### src/rtl/drygascon128_seq_if.sv
// Host-side streams of the DryGASCON128 sequencer: command, input words, output words.
interface drygascon128_seq_if;
    logic        cmd_valid;
    logic        cmd_ready;
    logic [2:0]  cmd_op;
    logic [3:0]  cmd_ds;
    logic [3:0]  cmd_rounds;
    logic        din_valid;
    logic        din_ready;
    logic [31:0] din_data;
    logic        dout_valid;
    logic        dout_ready;
    logic [31:0] dout_data;

    modport master (
        output cmd_valid, cmd_op, cmd_ds, cmd_rounds, din_valid, din_data, dout_ready,
        input  cmd_ready, din_ready, dout_valid, dout_data
    );

    modport slave (
        input  cmd_valid, cmd_op, cmd_ds, cmd_rounds, din_valid, din_data, dout_ready,
        output cmd_ready, din_ready, dout_valid, dout_data
    );
endinterface

### src/rtl/drygascon128_seq.sv
// Command sequencer for a DryGASCON128 core: streams words into C/X/I, starts the
// permutation with a watchdog, and streams R/C words back out.
//
// state    | meaning
// ---------+---------------------------------------------------------------
// ST_IDLE  | waiting for a command (cmd_ready high)
// ST_WR    | moving input words into the core (C, X or I)
// ST_START | one-cycle core_start pulse
// ST_WAIT  | waiting for core_idle, watchdog running
// ST_RD    | moving R or C words out of the core
module drygascon128_seq #(
    parameter int WDOG_MAX = 255
) (
    input  logic                toplevel_io_mainClk,
    input  logic                toplevel_resetCtrl_systemReset_n,
    drygascon128_seq_if.slave   bus,
    output logic [31:0]         core_din,
    output logic                core_wr_c,
    output logic                core_wr_x,
    output logic                core_wr_i,
    output logic                core_rd_c,
    output logic                core_rd_r,
    output logic                core_start,
    output logic [3:0]          core_ds,
    output logic [3:0]          core_rounds,
    input  logic [31:0]         core_dout,
    input  logic                core_idle,
    output logic                busy,
    output logic                err
);
    localparam int WDOG_W = $clog2(WDOG_MAX + 1);

    localparam logic [2:0] ST_IDLE  = 3'd0;
    localparam logic [2:0] ST_WR    = 3'd1;
    localparam logic [2:0] ST_START = 3'd2;
    localparam logic [2:0] ST_WAIT  = 3'd3;
    localparam logic [2:0] ST_RD    = 3'd4;

    localparam logic [2:0] OP_LOAD_C = 3'd0;
    localparam logic [2:0] OP_LOAD_X = 3'd1;
    localparam logic [2:0] OP_ABSORB = 3'd2;
    localparam logic [2:0] OP_READ_R = 3'd3;
    localparam logic [2:0] OP_READ_C = 3'd4;

    logic              rst_n;
    logic [2:0]        state_q;
    logic [2:0]        op_q;
    logic [3:0]        cnt_q;
    logic [WDOG_W-1:0] wdog_q;
    logic              cmd_fire;
    logic              cmd_bad;
    logic              cmd_is_rd;
    logic              din_fire;
    logic              dout_fire;
    logic              wdog_hit;

    function automatic logic [3:0] last_index(input logic [2:0] op);
        case (op)
            OP_LOAD_C, OP_READ_C: return 4'd9;
            default:              return 4'd3;
        endcase
    endfunction

    assign rst_n     = toplevel_resetCtrl_systemReset_n;
    assign cmd_fire  = bus.cmd_valid && bus.cmd_ready;
    assign cmd_bad   = (bus.cmd_op > OP_READ_C) ||
                       ((bus.cmd_op == OP_ABSORB) && (bus.cmd_rounds == 4'd0));
    assign cmd_is_rd = (bus.cmd_op == OP_READ_R) || (bus.cmd_op == OP_READ_C);

    assign bus.cmd_ready  = (state_q == ST_IDLE);
    assign bus.din_ready  = (state_q == ST_WR);
    assign bus.dout_valid = (state_q == ST_RD);
    assign bus.dout_data  = core_dout;
    assign core_din       = bus.din_data;
    assign busy           = (state_q != ST_IDLE);

    // Strobes are gated by reset so an abandoned transfer never touches the core.
    assign din_fire   = bus.din_ready && bus.din_valid && rst_n;
    assign dout_fire  = bus.dout_valid && bus.dout_ready && rst_n;
    assign core_wr_c  = din_fire && (op_q == OP_LOAD_C);
    assign core_wr_x  = din_fire && (op_q == OP_LOAD_X);
    assign core_wr_i  = din_fire && (op_q == OP_ABSORB);
    assign core_rd_r  = dout_fire && (op_q == OP_READ_R);
    assign core_rd_c  = dout_fire && (op_q == OP_READ_C);
    assign core_start = (state_q == ST_START) && rst_n;

    // Watchdog counts WAIT cycles from 0; the cycle holding WDOG_MAX-1 is the last one.
    assign wdog_hit = (wdog_q == WDOG_W'(WDOG_MAX - 1));

    always_ff @(posedge toplevel_io_mainClk) begin
        if (!rst_n) begin
            state_q     <= ST_IDLE;
            op_q        <= OP_LOAD_C;
            cnt_q       <= 4'd0;
            wdog_q      <= '0;
            core_ds     <= 4'd0;
            core_rounds <= 4'd11;
            err         <= 1'b0;
        end else begin
            err <= 1'b0;
            case (state_q)
                ST_IDLE: begin
                    if (cmd_fire) begin
                        if (cmd_bad) begin
                            err <= 1'b1;
                        end else begin
                            op_q    <= bus.cmd_op;
                            cnt_q   <= last_index(bus.cmd_op);
                            state_q <= cmd_is_rd ? ST_RD : ST_WR;
                            if (bus.cmd_op == OP_ABSORB) begin
                                core_ds     <= bus.cmd_ds;
                                core_rounds <= bus.cmd_rounds;
                            end
                        end
                    end
                end
                ST_WR: begin
                    if (din_fire) begin
                        if (cnt_q == 4'd0) begin
                            state_q <= (op_q == OP_ABSORB) ? ST_START : ST_IDLE;
                        end else begin
                            cnt_q <= cnt_q - 4'd1;
                        end
                    end
                end
                ST_START: begin
                    state_q <= ST_WAIT;
                    wdog_q  <= '0;
                end
                ST_WAIT: begin
                    // core_idle may still show the pre-start value in the first WAIT cycle.
                    if ((wdog_q != '0) && core_idle) begin
                        state_q <= ST_IDLE;
                    end else if (wdog_hit) begin
                        state_q <= ST_IDLE;
                        err     <= 1'b1;
                    end
                    wdog_q <= wdog_q + WDOG_W'(1);
                end
                ST_RD: begin
                    if (dout_fire) begin
                        if (cnt_q == 4'd0) begin
                            state_q <= ST_IDLE;
                        end else begin
                            cnt_q <= cnt_q - 4'd1;
                        end
                    end
                end
                default: state_q <= ST_IDLE;
            endcase
        end
    end
endmodule

### src/flat_wrapper.sv
// flat-port wrapper written by rule: the top's interface ports become plain ports
module drygascon128_seq_flat 
#(
    parameter int WDOG_MAX = 255
)
  (toplevel_io_mainClk, toplevel_resetCtrl_systemReset_n, core_din, core_wr_c, core_wr_x, core_wr_i, core_rd_c, core_rd_r, core_start, core_ds, core_rounds, core_dout, core_idle, busy, err, bus_cmd_valid, bus_cmd_op, bus_cmd_ds, bus_cmd_rounds, bus_din_valid, bus_din_data, bus_dout_ready, bus_cmd_ready, bus_din_ready, bus_dout_valid, bus_dout_data);
  drygascon128_seq_if bus_i ();
  input  logic toplevel_io_mainClk;
  input  logic toplevel_resetCtrl_systemReset_n;
  output logic [31:0] core_din;
  output logic core_wr_c;
  output logic core_wr_x;
  output logic core_wr_i;
  output logic core_rd_c;
  output logic core_rd_r;
  output logic core_start;
  output logic [3:0] core_ds;
  output logic [3:0] core_rounds;
  input  logic [31:0] core_dout;
  input  logic core_idle;
  output logic busy;
  output logic err;
  input wire logic [$bits(bus_i.cmd_valid)-1:0] bus_cmd_valid;
  input wire logic [$bits(bus_i.cmd_op)-1:0] bus_cmd_op;
  input wire logic [$bits(bus_i.cmd_ds)-1:0] bus_cmd_ds;
  input wire logic [$bits(bus_i.cmd_rounds)-1:0] bus_cmd_rounds;
  input wire logic [$bits(bus_i.din_valid)-1:0] bus_din_valid;
  input wire logic [$bits(bus_i.din_data)-1:0] bus_din_data;
  input wire logic [$bits(bus_i.dout_ready)-1:0] bus_dout_ready;
  output wire logic [$bits(bus_i.cmd_ready)-1:0] bus_cmd_ready;
  output wire logic [$bits(bus_i.din_ready)-1:0] bus_din_ready;
  output wire logic [$bits(bus_i.dout_valid)-1:0] bus_dout_valid;
  output wire logic [$bits(bus_i.dout_data)-1:0] bus_dout_data;
  assign bus_i.cmd_valid = bus_cmd_valid;
  assign bus_i.cmd_op = bus_cmd_op;
  assign bus_i.cmd_ds = bus_cmd_ds;
  assign bus_i.cmd_rounds = bus_cmd_rounds;
  assign bus_i.din_valid = bus_din_valid;
  assign bus_i.din_data = bus_din_data;
  assign bus_i.dout_ready = bus_dout_ready;
  assign bus_cmd_ready = bus_i.cmd_ready;
  assign bus_din_ready = bus_i.din_ready;
  assign bus_dout_valid = bus_i.dout_valid;
  assign bus_dout_data = bus_i.dout_data;
  drygascon128_seq #(.WDOG_MAX(WDOG_MAX)) u_core (.toplevel_io_mainClk(toplevel_io_mainClk), .toplevel_resetCtrl_systemReset_n(toplevel_resetCtrl_systemReset_n), .bus(bus_i), .core_din(core_din), .core_wr_c(core_wr_c), .core_wr_x(core_wr_x), .core_wr_i(core_wr_i), .core_rd_c(core_rd_c), .core_rd_r(core_rd_r), .core_start(core_start), .core_ds(core_ds), .core_rounds(core_rounds), .core_dout(core_dout), .core_idle(core_idle), .busy(busy), .err(err));
endmodule
### config.mk
export PLATFORM = ihp-sg13g2
export DESIGN_NAME = drygascon128_seq_flat
export DESIGN_NICKNAME = d
export VERILOG_FILES = /design/src/rtl/drygascon128_seq_if.sv /design/src/rtl/drygascon128_seq.sv /design/src/flat_wrapper.sv
export SDC_FILE = /design/constraint.sdc
export NUM_CORES = 1
export LEC_CHECK = 0
export BUFFER_PORTS_ARGS = -buffer_cell sg13g2_buf_2
export CAP_MARGIN = 15
export CORE_UTILIZATION = 35
export CTS_CLUSTER_DIAMETER = 50
export DETAILED_ROUTE_END_ITERATION = 7
export GPL_ROUTABILITY_DRIVEN = 1
export PLACE_DENSITY = 0.69
export RECOVER_POWER = 50
export SLEW_MARGIN = 10
export SYNTH_ARGS = -nofsm -noshare
export SYNTH_HDL_FRONTEND = slang
export SYNTH_SLANG_ARGS = --single-unit
export TNS_END_PERCENT = 30
### constraint.sdc
create_clock -name toplevel_io_mainClk -period 3.6 [get_ports toplevel_io_mainClk]
set_input_delay 0.18 -clock toplevel_io_mainClk [delete_from_list [all_inputs] [get_ports toplevel_io_mainClk]]
set_output_delay 0.18 -clock toplevel_io_mainClk [all_outputs]
set_load 0.02 [all_outputs]
==> results of run 1 <==
[synth_stat cells, drive strengths merged]
library cell  count
a21o              2
xnor2             5
xor2              3
dfrbpq           27
nor2b             6
nand2            15
nand3b            1
a22oi             2
nand3             5
nand4             5
tiehi             1
inv              13
or4               1
and2             13
nor4              6
nand2b            4
buf              71
and3              2
nor2             19
mux2             13
o21ai            12
or2               4
nor3             14
a21oi             5
[power breakdown]
part           internal, mW  switching (mW)
combinational        0.0975           0.115
clock                0.0522          0.0620
sequential            0.443          0.0179
total                 0.593           0.195
[per-layer routing]
| metal | GRT usage [%] | part of all wire, % |
|---|---|---|
| Metal2 | 10.98 | 56 |
| Metal5 | 0 | 0 |
| Metal4 | 0.3416 | 2.6 |
| Metal3 | 6.094 | 41 |
[cell type report]
cell class              count  area [um^2]
clock inverters             1        5.443
flip-flops and latches     27         1323
tie cells                  27        196.0
inverters                  13        70.76
clock buffers               5        72.58
multi-input cells         137         1413
fillers                   624         5850
repair buffers             42        368.3
[through the flow]
stage	setup slack [ns]	cell area (um^2)	util, %	cells
floorplan	2.364	3598	-	275
detailed placement	2.238	3371	36.25	246
finish	2.172	3449	37.09	252
global placement	2.252	3371	36.25	246
global route	2.014	3449	37.09	252
CTS	2.173	3449	37.09	252
[critical path: cells and delay by family, from the launching register on]
family | cells | cell delay (ns)
and+or+nand+nor | 4 | 0.52
buffers and inverters | 2 | 0.30
DFF | 1 | 0.23
[worst max-delay path by stage]
stage	from	end	slack [ns]	depth (start not counted)
finish	u_core.state_q[0]	core_wr_x	2.17	6
floorplan	u_core.state_q[2]	core_rd_c	2.36	5
CTS	u_core.state_q[0]	core_wr_x	2.17	6
detailed placement	u_core.state_q[1]	u_core.core_ds[0]	2.24	5
global placement	u_core.state_q[1]	u_core.core_ds[2]	2.25	5
global route	u_core.state_q[0]	core_wr_x	2.01	6
[logic make-up (layout without fill, tap and decap cells)]
kind of cell | after synthesis | after routing | synth area share (%)
AND/OR/NAND/NOR | 95 | 95 | 25.23
buffers and inverters | 84 | 61 | 19.53
flip-flops | 27 | 27 | 38.80
AO/OA/AOI/OAI | 21 | 21 | 5.905
multiplexers | 13 | 13 | 6.919
XOR/XNOR | 8 | 8 | 3.406
other | 1 | 27 | 0.2129
[state kept, by name, summed over array words and instances, names as in the netlist]
register,cells
u_core.cnt_q,4
u_core.core_ds,4
u_core.core_rounds,4
u_core.err,1
u_core.op_q,3
u_core.state_q,3
u_core.wdog_q,8
==> flow_summary_export.csv, run 1 <==
group,metric,value,unit
status,outcome,"complete, no violations",
yosys,yosysUniqueCellTypes,32,
worst_hold_path,min_to,"u_core.op_q[1]",
sta,rsz0062_at_grt,"false",
clock_tree,cts-root-buf,"buf_4",
route,wl_metal4,139,um
power_and_ir_drop,peakVddDrop,0.002051,V
worst_setup_path,cp.required,3.42,ns
sta,fin_crit_sh,39.67,%
worst_setup_path,r2r_start,"u_core.state_q[1]",
clock_tree,cts_buffer_depth,2,
layout,syn2layout_area_growth,1.171,%
sta,relSlewSlack,86.52,%
sta,min_period,1.428,ns
route,avgRoutedWirePerCell,21.50,um
worst_hold_path,min_from,"toplevel_resetCtrl_systemReset_n",
route,ant_nets,0,
global_routing,grt_pass1_vias,1454,
clock_tree,cts_resized,0,
layout,n_antenna_cell,0,
route,drc,0,
place,place_hpwl,4475,um
route,num_vias,1438,
sta,setup-violations-final,0,
global_routing,track_usage,4.196,%
global_routing,grt_antenna_before_repair,0,
sta,drv_fanout,0,
route,drt_iter0_drc,68,
floorplan,tap_cells,0,
route,dr.pass1.iters,4,
power_and_ir_drop,power_density,228.7,nW/um^2
sta,fin_setup_tns,0,ns
sta,skew,0.006055,ns
worst_setup_path,slowest_delay,0.23,ns
floorplan,io-pin-count,164,
worst_setup_path,arrival,1.25,ns
yosys,synthesis.area,3409,um^2
yosys,yosysWarnings,1,
yosys,ys_seq_elements,27,
clock_tree,cts_buffers,5,
worst_setup_path,reg2reg_setup_slack,2.24,ns
place,gp_congestion,0.5378,
worst_setup_path,r2r-end,"u_core.core_ds[0]",
layout,final_nets,334,
worst_hold_path,hold_class,"input port to register",
power_and_ir_drop,p_leak,372.7,nW
yosys,ys_top_cells_by_area,"dfrbpq_1 (39%), buf_1 (14%), mux2_1 (6.9%)",
floorplan,die_area,17870,um^2
worst_hold_path,hold_path_depth,2,
clock_tree,cts_tree,"built",
route,drt-total-wl,5418,um
sta,hold_ws,0.1770,ns
sta,drv_slew,0,
layout,final_layout_size_suffix_gt1_share,17.86,%
clock_tree,htreeDepth,2,
power_and_ir_drop,power,0.7889,mW
worst_setup_path,crit_path_end_kind,"output port",
floorplan,initial_core_util,36.66,%
yosys,yosys.area.top_type,"dfrbpq_1",
floorplan,rows,25,
clock_tree,cts.reportedPaths.clkPinSlew,0.05,ns
clock_tree,cts_setup_buffers,0,
yosys,syn_avg_cell_area,13.69,um^2
global_routing,grt_pass1_wl,8460,um
clock_tree,cts_hold_buf,0,
layout,final_cell_mix,"buf_2 (35), dfrbpq_1 (27), tiehi (27), nor2_1 (18), nand2_1 (15)",
worst_setup_path,critPathSlowestCell,"dfrbpq_1",
clock_tree,clock_latency,0.20,ns
layout,layout_commonest_cell,"buf_2",
place,io_buffers,35,
run,drv_cap,0,
yosys,synth_top_cell_area_share,38.80,%
global_routing,grt_overflow,0,
worst_setup_path,crit_fanout,8,
sta,fmax,0.7002,GHz
sta,worst_pin_slew,0.3379,ns
worst_setup_path,r2r.worst_path.cells,5,
yosys,ys_seq_area_share,38.80,%
floorplan,die_h,133.7,um
global_routing,grt_max_degree,9,
yosys,postSynthCellCount,249,
worst_setup_path,cp_cell_sequence,"buf_1 > nand2b_1 > nor2_1 > nand4_1 > nor3_1 > buf_2",
worst_setup_path,critical_path_class,"register to output port",
route,viasPerCell,5.706,
route,metal3_length,2232,um
floorplan,chipWidth,133.7,um
clock_tree,numClockSinks,27,
worst_setup_path,critPathLaunchType,"register",
sta,hold_viol_final,0,
route,drt-metal2-wl,3046,um
floorplan,fp.coreArea,9299,um^2
Power figures use the tool's default switching activity.
==> run 2: changes to the inputs <==
- PLACE_DENSITY: 0.69 -> 0.72
- clock period: 3.6 -> 1.3 ns (I/O delays scaled with it)
==> flow_summary_export.csv, run 2 (same netlist as run 1, synthesis figures left out) <==
group,metric,value,unit
layout,final_nets,339,
status,outcome,"complete, no violations",
worst_setup_path,slowest_delay,0.23,ns
worst_setup_path,cp.required,1.24,ns
worst_hold_path,hold_class,"input port to register",
floorplan,tap_cells,0,
sta,hold_ws,0.08763,ns
worst_setup_path,r2r.worst_path.cells,6,
worst_setup_path,critPathSlowestCell,"dfrbpq_2",
power_and_ir_drop,p_sw_share,24.82,%
global_routing,grt_max_degree,9,
worst_setup_path,cp_cell_sequence,"buf_2 > nand2b_1 > nor2_1 > nand4_1 > nor3_1 > buf_2",
route,num_vias,1418,
worst_hold_path,hold_path_depth,3,
sta,fin_crit_sh,92.24,%
route,top_layer_used,"Metal4",
clock_tree,htreeDepth,2,
worst_setup_path,crit_fanout,7,
power_and_ir_drop,sequentialPowerShare,58.5,%
sta,min_period,1.199,ns
power_and_ir_drop,combPwrFrac,27.1,%
place,io_buffers,35,
layout,largest-register,"u_core.wdog_q",
clock_tree,numClockSinks,27,
worst_setup_path,arrival,1.13,ns
clock_tree,cts_hold_buf,0,
sta,skew,0.007351,ns
route,metal3_length,2130,um
route,wl_metal4,191,um
sta,setup-violations-final,0,
sta,drv_slew,0,
clock_tree,cts.reportedPaths.clkPinSlew,0.05,ns
layout,n_antenna_cell,0,
route,drt_iter0_drc,80,
place,pre_cts_slack,0.1033,ns
sta,fmax,0.8339,GHz
layout,largest_reg_flops,8,
layout,final_cell_mix,"buf_2 (37), tiehi (27), dfrbpq_1 (24), nor2_1 (18), nand2_1 (15)",
power_and_ir_drop,p_clk_share,14.4,%
clock_tree,cts-root-buf,"buf_4",
layout,layout_commonest_cell,"buf_2",
route,viasPerCell,5.518,
floorplan,fp.coreArea,9299,um^2
sta,relSlewSlack,88.42,%
clock_tree,cts_buffers,5,
power_and_ir_drop,power_density,630.6,nW/um^2
place,gp_congestion,0.5083,
worst_setup_path,cp_common_cell,"buf_2",
layout,design_area,3502,um^2
layout,syn2layout_area_growth,2.714,%
sta,drv_fanout,0,
global_routing,grt_overflow,0,
route,avgRoutedWirePerCell,20.58,um
floorplan,initial_core_util,36.66,%
floorplan,io-pin-count,164,
sta,hold_viol_final,0,
route,dr.pass1.iters,4,
sta,worst_pin_slew,0.2903,ns
global_routing,grt_pass1_wl,8568,um
power_and_ir_drop,power,2.208,mW
power_and_ir_drop,p_int,1.660,mW
power_and_ir_drop,peakVddDrop,0.003850,V
worst_setup_path,critPathLaunchType,"register",
global_routing,grt_antenna_before_repair,0,
worst_setup_path,crit_path_end_kind,"output port",
floorplan,rows,25,
route,drt-total-wl,5288,um
floorplan,chipWidth,133.7,um
clock_tree,cts_setup_buffers,0,
global_routing,track_usage,4.168,%
global_routing,grt_pass1_vias,1441,
sta,setup_ws,0.1008,ns
clock_tree,cts_buffer_depth,2,
route,ant_nets,0,
route,drt-metal2-wl,2967,um
place,place_hpwl,4346,um
route,drc,0,
sta,fin_setup_tns,0,ns
run,drv_cap,0,
power_and_ir_drop,p_leak,373.8,nW
worst_setup_path,critical_path_class,"register to output port",
place,dpl_cell_area,3407,um^2
clock_tree,cts_tree,"built",
clock_tree,clock_latency,0.20,ns
sta,rsz0062_at_grt,"true",
floorplan,die_area,17870,um^2
floorplan,die_h,133.7,um
power_and_ir_drop,p_sw,0.5481,mW
layout,final_layout_size_suffix_gt1_share,19.84,%
## run 2: routing by layer
metal   vias up  track usage [%]
Metal1      763                -
Metal2      606            11.09
Metal3       49            5.894
Metal4        0           0.3678
Metal5        -                0
## run 2: critical path, delay by kind of cell, from the launching register on
family	cells	cell delay (ns)
buffers and inverters	2	0.26
DFF	1	0.23
and+or+nand+nor	4	0.43
## run 2: power by group through the flow
stage / sequential (mW) / clock [mW] / combinational, mW
2_1_floorplan: 1.29 / 0 / 0.584
3_3_place_gp: 1.30 / 0 / 0.586
3_5_place_dp: 1.30 / 0 / 0.595
4_1_cts: 1.29 / 0.328 / 0.601
5_1_grt: 1.30 / 0.353 / 0.670
6_report: 1.29 / 0.318 / 0.599
## run 2: cell type report
type / count / area, um^2
inverter: 13 / 70.76
fill: 612 / 5797
clock inverter: 1 / 5.443
multi-input combinational: 137 / 1421
clock buffer: 5 / 72.58
sequential: 27 / 1328
timing repair buffer: 47 / 408.2
tie: 27 / 196.0
## run 2: path summary, 6_finish.rpt
check	start	endpoint	slack [ns]
worst max-delay path	u_core.state_q[0]	core_wr_c	0.10
worst min-delay path	bus_cmd_rounds[1]	u_core.core_rounds[1]	0.09
worst max register to register	u_core.state_q[0]	u_core.cnt_q[1]	0.12
worst min register to register	u_core.cnt_q[2]	u_core.cnt_q[2]	0.32
## run 2: timing repair
item | 4_1_cts | 5_1_grt
setup endpoints to repair | 4 | 8
resized for setup | 2 | 4
pin swaps | 1 | 2
hold endpoints to repair | 0 | 0
## run 2: metrics by stage
| stage | instances | util, % |
|---|---|---|
| 2_1_floorplan | 275 | - |
| 3_3_place_gp | 251 | 36.64 |
| 3_5_place_dp | 251 | 36.64 |
| 4_1_cts | 257 | 37.58 |
| 5_1_grt | 257 | 37.66 |
| 6_report | 257 | 37.66 |
==> run 3: changes to the inputs <==
- CELL_PAD_IN_SITES_DETAIL_PLACEMENT: default -> 0
- CELL_PAD_IN_SITES_GLOBAL_PLACEMENT: default -> 1
- CORE_UTILIZATION: 35 -> 27
- PLACE_DENSITY: 0.72 -> default
- PLACE_DENSITY_LB_ADDON: default -> 0.1
- TNS_END_PERCENT: 30 -> 5
==> flow_summary_export.csv, run 3 (same netlist as run 1, synthesis figures left out) <==
group,metric,value,unit
status,outcome,"complete, no violations",
clock_tree,htreeDepth,2,
route,avgRoutedWirePerCell,23.47,um
layout,fin_cells,264,
floorplan,fp.coreArea,12260,um^2
clock_tree,cts_buffers,5,
sta,rsz0062_at_grt,"true",
run,drv_cap,0,
place,io_buffers,35,
layout,design_area,3565,um^2
sta,drv_slew,0,
layout,final_nets,346,
route,ant_nets,0,
clock_tree,cts.reportedPaths.clkPinSlew,0.05,ns
sta,fin_crit_sh,92.91,%
power_and_ir_drop,power_density,637.2,nW/um^2
floorplan,die_h,147.4,um
power_and_ir_drop,p_leak,545.3,nW
clock_tree,clock_latency,0.20,ns
layout,regArea,1326,um^2
global_routing,grt_overflow,0,
layout,n_antenna_cell,0,
floorplan,initial_core_util,27.81,%
route,metal3_length,3070,um
layout,largest_reg_flops,8,
worst_hold_path,hold_class,"input port to register",
global_routing,grt_max_degree,9,
sta,setup-violations-final,0,
floorplan,chipWidth,147.4,um
worst_setup_path,cp.required,1.24,ns
floorplan,rows,29,
worst_setup_path,arrival,1.14,ns
global_routing,grt_pass1_wl,9856,um
route,drc,0,
sta,skew,0.002792,ns
route,num_vias,1405,
sta,worst_pin_slew,0.2588,ns
worst_setup_path,crit_fanout,7,
place,gp_congestion,0.5264,
route,drt_iter0_drc,49,
clock_tree,cts_hold_buf,0,
power_and_ir_drop,peakVddDrop,0.003958,V
layout,fillers,880,
worst_setup_path,crit_path_end_kind,"output port",
layout,final_cell_mix,"buf_2 (37), tiehi (27), dfrbpq_1 (25), nor2_1 (18)",
clock_tree,numClockSinks,27,
clock_tree,cts-root-buf,"buf_4",
clock_tree,cts_buffer_depth,2,
sta,fin_setup_tns,0,ns
layout,final_layout_size_suffix_gt1_share,19.70,%
layout,largest-register,"u_core.wdog_q",
layout,layout_commonest_cell,"buf_2",
sta,relSlewSlack,89.68,%
floorplan,die_area,21720,um^2
floorplan,io-pin-count,164,
route,drt-total-wl,6195,um
layout,multi_input_area,1421,um^2
route,viasPerCell,5.322,
global_routing,grt_pass1_vias,1554,
sta,min_period,1.208,ns
route,wl_metal4,70,um
place,dpl_cell_area,3462,um^2
sta,fmax,0.8279,GHz
sta,drv_fanout,0,
floorplan,tap_cells,0,
worst_setup_path,critPathLaunchType,"register",
sta,hold_viol_final,0,
clock_tree,cts_tree,"built",
power_and_ir_drop,power,2.272,mW
place,dp.cells,257,
route,drt-metal2-wl,3054,um
layout,syn2layout_area_growth,4.577,%
global_routing,grt_antenna_before_repair,0,
global_routing,track_usage,4.093,%
place,place_hpwl,5051,um
route,dr.pass1.iters,3,
worst_setup_path,critical_path_class,"register to output port",
[run 3: cell types whose count changed in the layout (fill, tap and decap cells not counted), sizes merged]
cell  change
buf       +7
[run 3: where the power goes]
part / internal (mW) / total, mW / switching, mW
clock: 0.145 / 0.340 / 0.194
combinational: 0.306 / 0.640 / 0.333
sequential: 1.23 / 1.29 / 0.0630
[run 3: layout make-up]
class	instances	share of cell area, %
multi-input combinational	137	39.85
timing repair buffer	54	13.28
clock buffer	5	2.036
inverter	13	1.985
tie	27	5.496
sequential	27	37.20
clock inverter	1	0.1527
[run 3: final timing paths]
kind	start	end	slack [ns]	cells past startpoint
hold reg to reg	u_core.cnt_q[2]	u_core.cnt_q[2]	0.32	2
hold / removal	bus_cmd_rounds[1]	u_core.core_rounds[1]	0.08	3
setup reg to reg	u_core.cnt_q[0]	u_core.cnt_q[1]	0.10	7
setup / recovery	u_core.state_q[0]	core_rd_c	0.09	5
[run 3: per-layer routing]
layer	vias up	part of all wire [%]	global-route usage, %
Metal4	0	1.1	0.1917
Metal1	778	-	-
Metal5	-	0	0
Metal3	20	50	7.418
Metal2	607	49	8.922
[run 3: through the flow]
step                utilization, %  worst slack, ns  hold slack, ns
floorplan                        -           0.1001          0.2128
global placement             28.24          0.04004          0.1301
detailed placement           28.24          0.05192          0.1301
CTS                          28.89          0.01239         0.06876
global route                 29.08         -0.02085         0.07132
finish                       29.08          0.09219         0.07959
[run 3: critical path, cell delays in order (launching register included)]
cell,delay (ns)
dfrbpq_2,0.23
buf_1,0.13
nor3_2,0.13
nand3_1,0.15
nor4_1,0.16
buf_2,0.15
[run 3: timing repair]
item | in CTS | in global routing
pin swaps | 0 | 1
endpoints found under the setup margin | 2 | 5
resized for setup | 1 | 2
setup buffers | 0 | 1
